**src/rtl/conv1d_multi_filter_engine.sv**
```systemverilog
// conv1d_multi_filter_engine: NUM_FILTERS parallel PEs slide FILT_LEN-tap windows over a buffered image.
// Optional CONV_OUT_SAT_EN clamps each emitted result to 2**DATA_W-1.
module conv1d_multi_filter_engine #(
  parameter int NUM_FILTERS = 4,
  parameter int FILT_LEN    = 4,
  parameter int IMG_LEN     = 16,
  parameter int DATA_W      = 8,
  parameter int STRIDE      = 1,
  parameter int ACC_W       = 2*DATA_W + $clog2(FILT_LEN),
  localparam int NUM_OUT    = (IMG_LEN - FILT_LEN) / STRIDE + 1,
  localparam int SEL_W      = (NUM_FILTERS > 1) ? $clog2(NUM_FILTERS) : 1,
  localparam int IDX_W      = (FILT_LEN > 1) ? $clog2(FILT_LEN) : 1,
  localparam int POS_W      = $clog2(NUM_OUT + 1)
) (
  input  logic              clk,
  input  logic              rst,
  input  logic              start,
  input  logic              filt_wr_en,
  input  logic [SEL_W-1:0]  filt_wr_sel,
  input  logic [IDX_W-1:0]  filt_wr_idx,
  input  logic [DATA_W-1:0] filt_wr_data,
  input  logic              img_valid,
  output logic              img_ready,
  input  logic [DATA_W-1:0] img_data,
  output logic              out_valid,
  input  logic              out_ready,
  output logic [SEL_W-1:0]  out_filter,
  output logic [POS_W-1:0]  out_pos,
  output logic [ACC_W-1:0]  out_data,
  output logic              busy,
  output logic              done
);
  localparam int IMG_AW = (IMG_LEN > 1) ? $clog2(IMG_LEN) : 1;
`ifdef CONV_OUT_SAT_EN
  localparam logic [ACC_W-1:0] SAT_MAX = ACC_W'((1 << DATA_W) - 1);
`endif

  // state | meaning
  // IDLE  | waiting for start; coefficient writes accepted
  // LOAD  | accepting IMG_LEN image samples
  // MAC   | FILT_LEN multiply-accumulate cycles for the current window
  // EMIT  | one result beat per filter, held while out_ready is low
  // DONE  | one-cycle completion pulse
  typedef enum logic [2:0] {S_IDLE, S_LOAD, S_MAC, S_EMIT, S_DONE} state_t;

  state_t            state, state_nx;
  logic [DATA_W-1:0] coef [NUM_FILTERS][FILT_LEN];
  logic [DATA_W-1:0] img  [IMG_LEN];
  logic [ACC_W-1:0]  acc  [NUM_FILTERS];
  logic [IMG_AW-1:0] load_idx, base, tap_addr;
  logic [IDX_W-1:0]  tap;
  logic [POS_W-1:0]  pos;
  logic [SEL_W-1:0]  sel;
  logic [DATA_W-1:0] sample;
  logic [ACC_W-1:0]  acc_sel;
  logic              img_fire, load_last, tap_last, emit_fire, sel_last, pos_last, wr_ok;

  assign img_fire  = (state == S_LOAD) && img_valid;
  assign load_last = img_fire && (load_idx == IMG_AW'(IMG_LEN - 1));
  assign tap_last  = (tap == IDX_W'(FILT_LEN - 1));
  assign emit_fire = (state == S_EMIT) && out_ready;
  assign sel_last  = (sel == SEL_W'(NUM_FILTERS - 1));
  assign pos_last  = (pos == POS_W'(NUM_OUT - 1));
  assign wr_ok     = filt_wr_en && (int'(filt_wr_sel) < NUM_FILTERS) && (int'(filt_wr_idx) < FILT_LEN);
  // base tracks pos*STRIDE incrementally, so no multiplier sits in the address path
  assign tap_addr  = base + IMG_AW'(tap);
  assign sample    = img[tap_addr];
  assign acc_sel   = acc[sel];
  assign out_filter = sel;
  assign out_pos    = pos;

  always_ff @(posedge clk) begin
    if (!rst) state <= S_IDLE;
    else      state <= state_nx;
  end

  always_comb begin
    state_nx  = state;
    img_ready = 1'b0;
    out_valid = 1'b0;
    out_data  = '0;
    busy      = 1'b1;
    done      = 1'b0;
    case (state)
      S_IDLE: begin
        busy = 1'b0;
        if (start) state_nx = S_LOAD;
      end
      S_LOAD: begin
        img_ready = 1'b1;
        if (load_last) state_nx = S_MAC;
      end
      S_MAC: if (tap_last) state_nx = S_EMIT;
      S_EMIT: begin
        out_valid = 1'b1;
`ifdef CONV_OUT_SAT_EN
        out_data = (acc_sel > SAT_MAX) ? SAT_MAX : acc_sel;
`else
        out_data = acc_sel;
`endif
        if (emit_fire && sel_last) state_nx = pos_last ? S_DONE : S_MAC;
      end
      S_DONE: begin
        done     = 1'b1;
        state_nx = S_IDLE;
      end
      default: state_nx = S_IDLE;
    endcase
  end

  always_ff @(posedge clk) begin
    if (!rst) begin
      for (int f = 0; f < NUM_FILTERS; f++) begin
        acc[f] <= '0;
        for (int k = 0; k < FILT_LEN; k++) coef[f][k] <= '0;
      end
      for (int i = 0; i < IMG_LEN; i++) img[i] <= '0;
      load_idx <= '0;
      base     <= '0;
      tap      <= '0;
      pos      <= '0;
      sel      <= '0;
    end else begin
      case (state)
        S_IDLE: begin
          if (wr_ok) coef[filt_wr_sel][filt_wr_idx] <= filt_wr_data;
          load_idx <= '0;
          base     <= '0;
          tap      <= '0;
          pos      <= '0;
          sel      <= '0;
        end
        S_LOAD: if (img_fire) begin
          img[load_idx] <= img_data;
          load_idx      <= load_last ? '0 : load_idx + 1'b1;
          if (load_last)
            for (int f = 0; f < NUM_FILTERS; f++) acc[f] <= '0;
        end
        S_MAC: begin
          for (int f = 0; f < NUM_FILTERS; f++)
            acc[f] <= acc[f] + ACC_W'(coef[f][tap]) * ACC_W'(sample);
          tap <= tap_last ? '0 : tap + 1'b1;
          sel <= '0;
        end
        S_EMIT: if (emit_fire) begin
          if (sel_last) begin
            sel <= '0;
            if (!pos_last) begin
              pos  <= pos + 1'b1;
              base <= base + IMG_AW'(STRIDE);
              for (int f = 0; f < NUM_FILTERS; f++) acc[f] <= '0;
            end
          end else begin
            sel <= sel + 1'b1;
          end
        end
        S_DONE: begin
          pos  <= '0;
          base <= '0;
        end
        default: ;
      endcase
    end
  end

endmodule
```
**config.mk**
```make
export PLATFORM = asap7
export DESIGN_NAME = conv1d_multi_filter_engine
export DESIGN_NICKNAME = d
export VERILOG_FILES = /design/src/rtl/conv1d_multi_filter_engine.sv
export SDC_FILE = /design/constraint.sdc
export NUM_CORES = 1
export LEC_CHECK = 0
export BUFFER_PORTS_ARGS = -buffer_cell BUFx4_ASAP7_75t_R
export CORE_MARGIN = 1
export CORE_UTILIZATION = 35
export CORNER = BC
export DETAILED_ROUTE_END_ITERATION = 10
export SYNTH_ARGS = -nofsm -noshare
export SYNTH_HDL_FRONTEND = slang
export SYNTH_SLANG_ARGS = --single-unit
```
**constraint.sdc**
```tcl
# times in ps, capacitances in fF
create_clock -name clk -period 1130 [get_ports clk]
set_clock_uncertainty 15 [all_clocks]
set_input_delay 56.5 -clock clk [delete_from_list [all_inputs] [get_ports clk]]
set_output_delay 56.5 -clock clk [all_outputs]
set_load 2 [all_outputs]
```
* After elaboration in Yosys (flattened, before gate mapping)
Memory sizes are Yosys's and may differ from the RTL's. A register that Yosys moved wholly into a read port is not among the register bits.
Cells that the tools add are included.
** Word-level totals
- Register bits :: 19
- Output and inout bits :: 28
- RAM bits :: 328
- Memories kept :: 3
- Word-level logic and storage cells :: 158
** Memory list
- coef :: words 4, width 32, rd ports 4, clocked after memory_dff 0, wr ports 4, line 47 : logic [DATA_W-1:0] coef [NUM_FILTERS][FILT_LEN];
- img :: words 16, width 8, rd ports 1, clocked after memory_dff 0, wr ports 16, line 48 : logic [DATA_W-1:0] img [IMG_LEN];
- acc :: words 4, width 18, rd ports 5, clocked after memory_dff 1, wr ports 4, line 49 : logic [ACC_W-1:0] acc [NUM_FILTERS];
** Cells by class
- Reduce and logical (&&, ||, !) cells :: 18
- Bitwise gates (word level) :: 14
- Equality and inequality tests :: 16
- Multiply operators :: 4
- Magnitude comparators :: 3
- Muxes and demuxes :: 84
- Add/subtract/negate cells :: 10
** Operator list (number)
- $mux 18 :: 13
- $mux 32 :: 3
- $mux 8 :: 10
- $add 18x16->18 :: 4
- $bmux 8 s2 :: 4
- $mul 8x8->16 :: 4
- $mux 4 :: 9
- $reduce_or 32->1 :: 1
- $mux 1 :: 27
- $pmux 4 s2 :: 3
- $demux 8 s2 :: 1
- $mux 3 :: 5
- $ne 2x2->1 const B :: 7
- $add 4x1->4 const B :: 3
- $mux 2 :: 6
- $or 1x1->1 :: 12
- $pmux 3 s4 :: 1
- $eq 4x4->1 const B :: 2
- $pmux 2 s2 :: 2
- $reduce_and 4->1 :: 2
- $reduce_bool 2->1 :: 4
- $reduce_or 8->1 :: 1
- $eq 3x2->1 const B :: 2
- $ge 3x3->1 const B :: 2
- other kinds (12) :: 21

* Depth between registers and ports, before layout
Gate-level depths: netlist (run 1).
- Depth in word-level cells :: 11
- Depth in mapped cells :: 44
- Depth with buffers taken out :: 32

* Worst setup path after synthesis (run 1)
No wires, ideal clock.
- Kind :: register to register
- Start point :: register tap[0]
- End point :: memory acc[3][16] (netlist bit)
- Arrival time :: 1019.8 ps
- Buffers on the path :: 12
- Period minus slack after synthesis :: 1048.5 ps
- Slack :: 81.5 ps
- Cell stages (with the launch flop) :: 44
- Library setup time :: 13.7 ps
- Data required time :: 1101.3 ps
- Cell sequence :: DFFHQNx1 > BUFx6f > BUFx2 > BUFx2 > BUFx2 > BUFx2 > BUFx2 > BUFx2 > OR2x2 > FAx1 > INVx1 > BUFx2 > BUFx2 > OR3x1 > OA211x2 > OR3x1 > NAND2x1 > BUFx3 > (+8 left out) > NAND3x1 > INVx1 > FAx1 > AO21x1 > OA22x2 > OAI21x1 > FAx1 > MAJx2 > OA221x2 > OR2x2 > OR4x1 > AO32x1 > OR4x1 > AO211x2 > OAI21x1 > AOI211x1 > OA21x2 > OAI21x1
** RTL lines
- start: declaration :: line 51 : logic [IDX_W-1:0] tap;
- start signal: assignment :: line 142 : tap <= tap_last ? '0 : tap + 1'b1;
- end: declaration :: line 49

==> metrics.log, run 1 <==
[metrics] final number of max-transition violations: 0
[metrics] number of routed nets with antenna violations: 0
[metrics] non-filler instance count after layout: 3577
[metrics] clock transition at the register clock pins on the worst setup and hold paths after CTS: 15 ps
[metrics] outcome: completed
[metrics] start-to-end type of the worst setup path: flop to flop
[metrics] number of post-CTS setup repair buffers: 0
[metrics] # nets final: 3472
[metrics] family with the most delay on the worst path: adder cells
[metrics] number of gates resized after cts: 0
[metrics] Crit path arrival time: ~1100 ps
[metrics] proportion of register bits with asynchronous set or reset after synthesis: 0%
[metrics] utilization of the core after routing: 36.2%
[metrics] Syn Nets: 3565
[metrics] overall power of the completed layout: 1.28 mW
[metrics] H-Tree Level Count: 1
[metrics] total global routing track utilization: 8.40%
[metrics] largest fanout of any net on the critical path: 31
[metrics] worst path bufs/invs: 5
[metrics] total power density per cell area: 3190 nW/um2
[metrics] Placed Cells: 3524
[metrics] transition time of the tightest slew-check pin: 299 ps
[metrics] post-DP HPWL: 6290 um
[metrics] part of the cycle the worst path needs: 89.5%
[metrics] source-to-sink clock delay at the later pin of the worst-skew pair: approximately 75 ps
[metrics] wire length of the first global-routing pass: 13600 um
[metrics] part of the Yosys area used for sequential elements: 26.1%
[metrics] area used by multi-input combinational logic: approximately 250 um2
[metrics] data required time of the critical path: 1174 ps
[metrics] die area: 1250 um2
[metrics] GP Congestion: 0.573
[metrics] register area: 102 um2
[metrics] total I/O pin count: 54
[metrics] worst max-slew margin expressed relative to the limit: 6.69%
[metrics] Remaining Overflow, GRT: 0
[metrics] Clock Tree Root: BUFx8_ASAP7_75t_R
[metrics] Post-Synthesis Cell Area: 390 um2
[metrics] largest net degree at the start of global routing: 135
[metrics] via-per-instance ratio: about 7.6
[metrics] starting density of the core: 35.2%
[metrics] Critical Path End Type: flop
[metrics] most prevalent standard cell on the critical path: FAx1_ASAP7_75t_R
[metrics] number of global-route vias before repair: 24100
[metrics] via total after detailed routing: 27300
[metrics] die height: 35.4 um
[metrics] max-capacitance violation count: 0
[metrics] unique cell type count in the Yosys netlist: 42
[metrics] sort of element at the start of the critical path: flop
[metrics] Leakage Power: 297 nW
[metrics] flip-flop cell with the highest count after synthesis: DFFHQNx1_ASAP7_75t_R
[metrics] core outline area: between 1000 and 1500 um2
[metrics] unrepaired setup endpoints after global routing: false
[metrics] number of warning messages in the yosys log: 1
[metrics] hold buffers post-CTS: 16
[metrics] TritonCTS buffer count: 21
[metrics] CTS sink cnt: between 300 and 400
[metrics] library cell contributing the largest single delay on the critical path: FAx1_ASAP7_75t_R
[metrics] largest vdd supply drop: around 2900 uV
[metrics] top achievable clock speed: between 0.9 and 1 GHz
[metrics] most common library cell in the layout ignoring fill and taps: INVx1_ASAP7_75t_R
[metrics] clock tree from TritonCTS: done
[metrics] diode insertion count for antenna repair: 0
[metrics] Clock Tree Buf Depth: 3
[metrics] number of core rows: 123
[metrics] area added between synthesis and finish: 2.82%
[metrics] final sum of negative setup slack: 0 ps
[metrics] number of setup violations in the final report: 0
[metrics] mean cell area of the mapped netlist: 0.116 um2
[metrics] Syn Inst Count: approximately 3300
[metrics] hold violation count in the final report: 0
[metrics] type of the tightest min-delay check: input port to flop
[metrics] wire length reported by the detailed router: 8980 um
[metrics] Wirelength per Cell: 2.51 um
[metrics] Die Wd: 35.4 um
[metrics] number of DRC violations after detailed-routing iteration 0: 728
[metrics] number of synthesized register bits: 349
[metrics] DRT Pass-1 Iters: 4
[metrics] most frequent cells in the layout: INVx1_ASAP7_75t_R, AO21x1_ASAP7_75t_R, DFFHQNx1_ASAP7_75t_R, AND3x1_ASAP7_75t_R, NAND2x1_ASAP7_75t_R
[metrics] fraction of final layout cells sized beyond drive strength 1: a little over a quarter
[metrics] delay of the slowest cell on the worst path: approximately 83 ps
[metrics] post-route DRC violation count: 0
[metrics] Fill cells: roughly 5300
[metrics] time the final worst path needs with I/O delays and setup: 1011 ps
[metrics] port bufs: between 50 and 60
[where the power goes]
group | switching, mW | leakage (nW) | internal (mW)
Combinational | 0.251 | 231 | 0.150
Sequential | 0.0100 | 57.7 | 0.487
Clock | 0.187 | 8.19 | 0.193
[synth_stat cells, types with 7 or more instances]
| cell type | instances | area (um2) |
|---|---|---|
| AND2x2_ASAP7_75t_R | 281 | 24.6 |
| XNOR2x1_ASAP7_75t_R | 9 | 1.57 |
| XOR2x2_ASAP7_75t_R | 51 | 8.18 |
| OA21x2_ASAP7_75t_R | 45 | 4.59 |
| MAJx2_ASAP7_75t_R | 41 | 5.38 |
| AND3x1_ASAP7_75t_R | 309 | 27.0 |
| AO21x1_ASAP7_75t_R | 384 | 33.6 |
| OAI21x1_ASAP7_75t_R | 22 | 2.57 |
| NAND3x1_ASAP7_75t_R | 7 | 1.12 |
| FAx1_ASAP7_75t_R | 191 | 39.0 |
| AND4x1_ASAP7_75t_R | 13 | 1.33 |
| XNOR2x2_ASAP7_75t_R | 144 | 23.1 |
| BUFx2_ASAP7_75t_R | 189 | 13.8 |
| OA211x2_ASAP7_75t_R | 144 | 16.8 |
| NOR2x1_ASAP7_75t_R | 81 | 7.09 |
| DFFHQNx1_ASAP7_75t_R | 349 | 102 |
| OR2x2_ASAP7_75t_R | 34 | 2.97 |
| INVx1_ASAP7_75t_R | 552 | 24.1 |
| AO32x1_ASAP7_75t_R | 27 | 3.15 |
| OR3x1_ASAP7_75t_R | 54 | 4.72 |
| AOI21x1_ASAP7_75t_R | 20 | 2.33 |
| BUFx3_ASAP7_75t_R | 10 | 0.875 |
| NAND2x1_ASAP7_75t_R | 302 | 26.4 |
| OAI22x1_ASAP7_75t_R | 27 | 3.94 |
| OR4x1_ASAP7_75t_R | 10 | 1.02 |
[metal layers]
metal | wire length [um] | global-route usage, % | up-vias
M1 | - | - | 10200
M2 | 3870 | 22.5 | 15700
M3 | 4190 | 16.2 | 1360
M4 | 824 | 1.56 | 53
M5 | 93 | 0.701 | 0
M6 | 0 | 0 | 0
M7 | 0 | 0 | -
[state kept, by name (all words and copies together), names as in the netlist, 3 cells and up, named ones only]
register,flops
acc,72
base,4
out_pos,4
coef,128
load_idx,4
state,3
img,128
[worst reg2reg max path, delay by kind of cell (launching register included)]
family,cells,stage delay (ps)
compound gates,11,301
fa+ha+maj,7,302
buf+inv,5,179
flops,1,54
simple gates,5,149
[path summary, 6_finish.rpt]
check	start	end	slack [ps]	cells after the start
max	base[0]	acc[3][16]	119	28
min	start	state[0]	7	4
max reg2reg	base[0]	acc[3][16]	119	28
min reg2reg	acc[3][9]	acc[3][9]	21	1
[area by class of cell]
type                    instances  share of cell area [%]
inverters                     552                    6.02
clock inverters                 9                   0.342
flip-flops and latches        349                    25.4
clock buffers                  28                    1.87
well taps                     308                    2.24
multi-input cells            2244                    62.0
repair buffers                 87                    2.08
[through the flow]
stage / instance area [um2] / setup slack (ps) / hold slack [ps]
after floorplan: 390 / 81.5 / 19.4
after global placement: 391 / 144 / 20.1
after detailed placement: 391 / 131 / 20.4
after CTS: 401 / 126 / 2.56
after global routing: 401 / 74.6 / 3.95
final: 401 / 119 / 7.02
[cell families after synthesis]
| family | count (synthesis) | share of synthesized area [%] |
|---|---|---|
| compound gates | 710 | 19.0 |
| xor+xnor | 206 | 8.52 |
| fa+ha+maj | 232 | 11.4 |
| buf+inv | 755 | 10.1 |
| flops | 349 | 26.1 |
| simple gates | 1096 | 24.9 |
Power figures use the tool's default switching activity.
==> run 2, diff against run 1 <==
ABC_AREA = 1   (was unset)
==> run 2 against run 1 <==
- the flow now finishes with violations (slew limit)
- non-clock buffer count decreased by 2
- synthesized cell count decreased by 4.3%
- register-to-register slack improved by 110 ps
- cell area decreased by 3.0%
- via count decreased by 2.6%
- worst hold slack improved by 1.8 ps
- count of clock-buffer cells in the layout increased by 1
- core utilization increased by 0.14 points
- global-route usage increased by 0.50 points
- sequential power about the same
==> metrics.log, run 2 <==
[metrics] die area: 1210 um2
[metrics] number of warning messages in the yosys log: 1
[metrics] transition time of the tightest slew-check pin: 362 ps
[metrics] flip-flop cell with the highest count after synthesis: DFFHQNx1_ASAP7_75t_R
[metrics] wire length of the first global-routing pass: approximately 14000 um
[metrics] core outline area: 1070 um2
[metrics] max-capacitance violation count: 0
[metrics] sort of element at the start of the critical path: flop
[metrics] clock transition at the register clock pins on the worst setup and hold paths after CTS: ~14 ps
[metrics] register area: about 100 um2
[metrics] part of the Yosys area used for sequential elements: 27.1%
[metrics] most common cell in the synthesized netlist: INVx1_ASAP7_75t_R
[metrics] least setup slack across all paths after layout: about 230 ps
[metrics] Remaining Overflow, GRT: 0
[metrics] fraction of M3 tracks used by global routing: 19.3%
[metrics] number of routed nets with antenna violations: 0
[metrics] starting density of the core: between 30% and 40%
[metrics] hold buffers post-CTS: 19
[metrics] clock tree from TritonCTS: done
[metrics] Syn Nets: ~3400
[metrics] time the final worst path needs with I/O delays and setup: 901 ps
[metrics] Top Usage Layer GRT: M2
[metrics] H-Tree Level Count: 1
[metrics] TritonCTS buffer count: 21
[metrics] leading post-synthesis cells by instance count: INVx1_ASAP7_75t_R, DFFHQNx1_ASAP7_75t_R, NOR2x1_ASAP7_75t_R, AO21x1_ASAP7_75t_R, AO32x1_ASAP7_75t_R
[metrics] library cell contributing the largest single delay on the critical path: DFFHQNx1_ASAP7_75t_R
[metrics] area after detailed placement: about 380 um2
[metrics] largest net degree at the start of global routing: around 130
[metrics] area fraction of the dominant cell type after synthesis: 27.1%
[metrics] number of global-route vias before repair: between 20000 and 25000
[metrics] largest fanout of any net on the critical path: 37
[metrics] source-to-sink clock delay at the later pin of the worst-skew pair: approximately 75 ps
[metrics] GP Congestion: approximately 0.57
[metrics] number of synthesized register bits: 349
[metrics] Fill cells: around 5300
[metrics] violated checks: slew limit
[metrics] total I/O pin count: 54
[metrics] Wirelength per Cell: roughly 2.6 um
[metrics] wire length reported by the detailed router: around 8900 um
[metrics] mean cell area of the mapped netlist: 0.117 um2
[metrics] M4 Resource Use GR: 1.74%
[metrics] number of core rows: 121
[metrics] largest vdd supply drop: 1900 uV
[metrics] number of DRC violations after detailed-routing iteration 0: 598
[metrics] unique cell type count in the Yosys netlist: 43
[metrics] M2 demand-to-capacity share in global routing: 21.0%
[metrics] unrepaired setup endpoints after global routing: false
[metrics] worst max-slew margin expressed relative to the limit: -13.2%
[metrics] most common library cell in the layout ignoring fill and taps: INVx1_ASAP7_75t_R
[metrics] Post-Synthesis Cell Area: 376 um2
[metrics] fin area: ~400 um2
[metrics] Clock Tree Root: BUFx8_ASAP7_75t_R
[metrics] via total after detailed routing: 26600
[metrics] number of gates resized after cts: 0
[metrics] post-route DRC violation count: 0
[metrics] CTS sink cnt: roughly 350
[metrics] Syn Inst Count: 3204
[metrics] delay of the slowest cell on the worst path: ~71 ps
[metrics] final sum of negative setup slack: 0 ps
[metrics] fraction of final layout cells sized beyond drive strength 1: 17.5%
[metrics] via-per-instance ratio: 7.70
[metrics] die height: 34.8 um
[metrics] type of the tightest min-delay check: input port to flop
[metrics] total global routing track utilization: 8.90%
[metrics] Clock Tree Buf Depth: 3
[metrics] diode insertion count for antenna repair: 0
[metrics] Crit path arrival time: approximately 940 ps
[metrics] part of the cycle the worst path needs: approximately four fifths
[metrics] port bufs: 53
[metrics] hold violation count in the final report: 0
[metrics] total power density per cell area: 3660 nW/um2
[metrics] library cell with the largest summed area after synthesis: DFFHQNx1_ASAP7_75t_R
[metrics] largest registers: coef x128, img x128, acc x72
[metrics] top area cells in the synthesized netlist: DFFHQNx1_ASAP7_75t_R, FAx1_ASAP7_75t_R, AO32x1_ASAP7_75t_R
[metrics] outcome: finished with violations
[metrics] most frequent cells in the layout: INVx1_ASAP7_75t_R, DFFHQNx1_ASAP7_75t_R, NOR2x1_ASAP7_75t_R, AO21x1_ASAP7_75t_R, AO32x1_ASAP7_75t_R
[metrics] top achievable clock speed: 1.11 GHz
[metrics] data required time of the critical path: 1171 ps
[metrics] DRT Pass-1 Iters: 4
[metrics] post-DP HPWL: 6250 um
[metrics] start-to-end type of the worst setup path: flop to flop
[metrics] proportion of register bits with asynchronous set or reset after synthesis: 0%
[metrics] minimum setup slack after placement: 244 ps
[metrics] Die Wd: 34.8 um
[metrics] # nets final: 3358
[metrics] area added between synthesis and finish: 3.50%
[metrics] final number of max-transition violations: 52
[metrics] number of setup violations in the final report: 0
[metrics] Leakage Power: around 260 nW
[metrics] Critical Path End Type: flop
[metrics] number of post-CTS setup repair buffers: 0
[metrics] area used by multi-input combinational logic: 231 um2
## run 2: cell types whose count changed after synthesis, moves of 84 or more
| cell | before | now |
|---|---|---|
| NAND2x1_ASAP7_75t_R | 302 | 208 |
| NOR2x1_ASAP7_75t_R | 81 | 307 |
| XNOR2x2_ASAP7_75t_R | 144 | 35 |
| OA211x2_ASAP7_75t_R | 144 | 16 |
| AO32x1_ASAP7_75t_R | 27 | 266 |
| AND3x1_ASAP7_75t_R | 309 | 50 |
| AND2x2_ASAP7_75t_R | 281 | 126 |
| INVx1_ASAP7_75t_R | 552 | 674 |
| AOI21x1_ASAP7_75t_R | 20 | 104 |
## run 2: area by class of cell
cell class | count | share of cell area, %
multi-input cells | 2004 | 59.3
flip-flops and latches | 349 | 26.2
inverters | 680 | 7.68
well taps | 303 | 2.27
clock buffers | 29 | 2.06
repair buffers | 85 | 2.06
clock inverters | 9 | 0.424
## run 2: per-layer routing
metal | vias to the layer above | wire [um]
M4 | 103 | 742
M2 | 15300 | 3460
M5 | 0 | 120
M6 | 0 | 0
M1 | 9876 | -
M7 | - | 0
M3 | 1337 | 4620
## run 2: logic make-up (layout without fill, tap and decap cells)
kind of cell	Yosys count	after routing	synth area share, %
AOI/OAI and AO/OA	884	884	25.5
adders and majority gates	204	204	10.8
DFF	349	349	27.1
xor gates and xnor gates	154	154	6.61
buffers and inverters	851	803	11.5
and+or+nand+nor	762	762	18.4
## run 2: path summary, 6_finish.rpt
| check | startpoint | endpoint | slack (ps) | cells after the start |
|---|---|---|---|---|
| hold / removal | img_data[4] | img[3][4] | 9 | 3 |
| setup reg to reg | tap[0] | acc[1][16] | 229 | 31 |
| hold reg to reg | acc[3][7] | acc[3][7] | 23 | 1 |
| setup / recovery | tap[0] | acc[1][16] | 229 | 31 |
## run 2: power by group
part           internal [mW]  switching (mW)  total [mW]
Sequential             0.486          0.0117       0.497
Clock                  0.207           0.189       0.396
Combinational          0.164           0.363       0.528
Total                  0.858           0.564        1.42
## run 2: critical path, delay by kind of cell, from the launching register on
kind	cells	cell delay, ps
AOI/OAI and AO/OA	10	226
xor gates and xnor gates	2	48
adders and majority gates	6	209
buffers and inverters	8	207
DFF	1	71
and+or+nand+nor	5	74
## run 2: per-stage QoR
stage | hold slack [ps] | cells | power, mW | utilization, %
after floorplan | 20.3 | 3204 | 0.984 | -
after global placement | 22.5 | 3402 | 1.04 | 35.3
final | 8.78 | 3459 | 1.42 | 36.4
after global routing | 4.21 | 3459 | 1.46 | 36.4
after detailed placement | 22.3 | 3402 | 1.04 | 35.3
after CTS | 0.172 | 3459 | 1.43 | 36.4
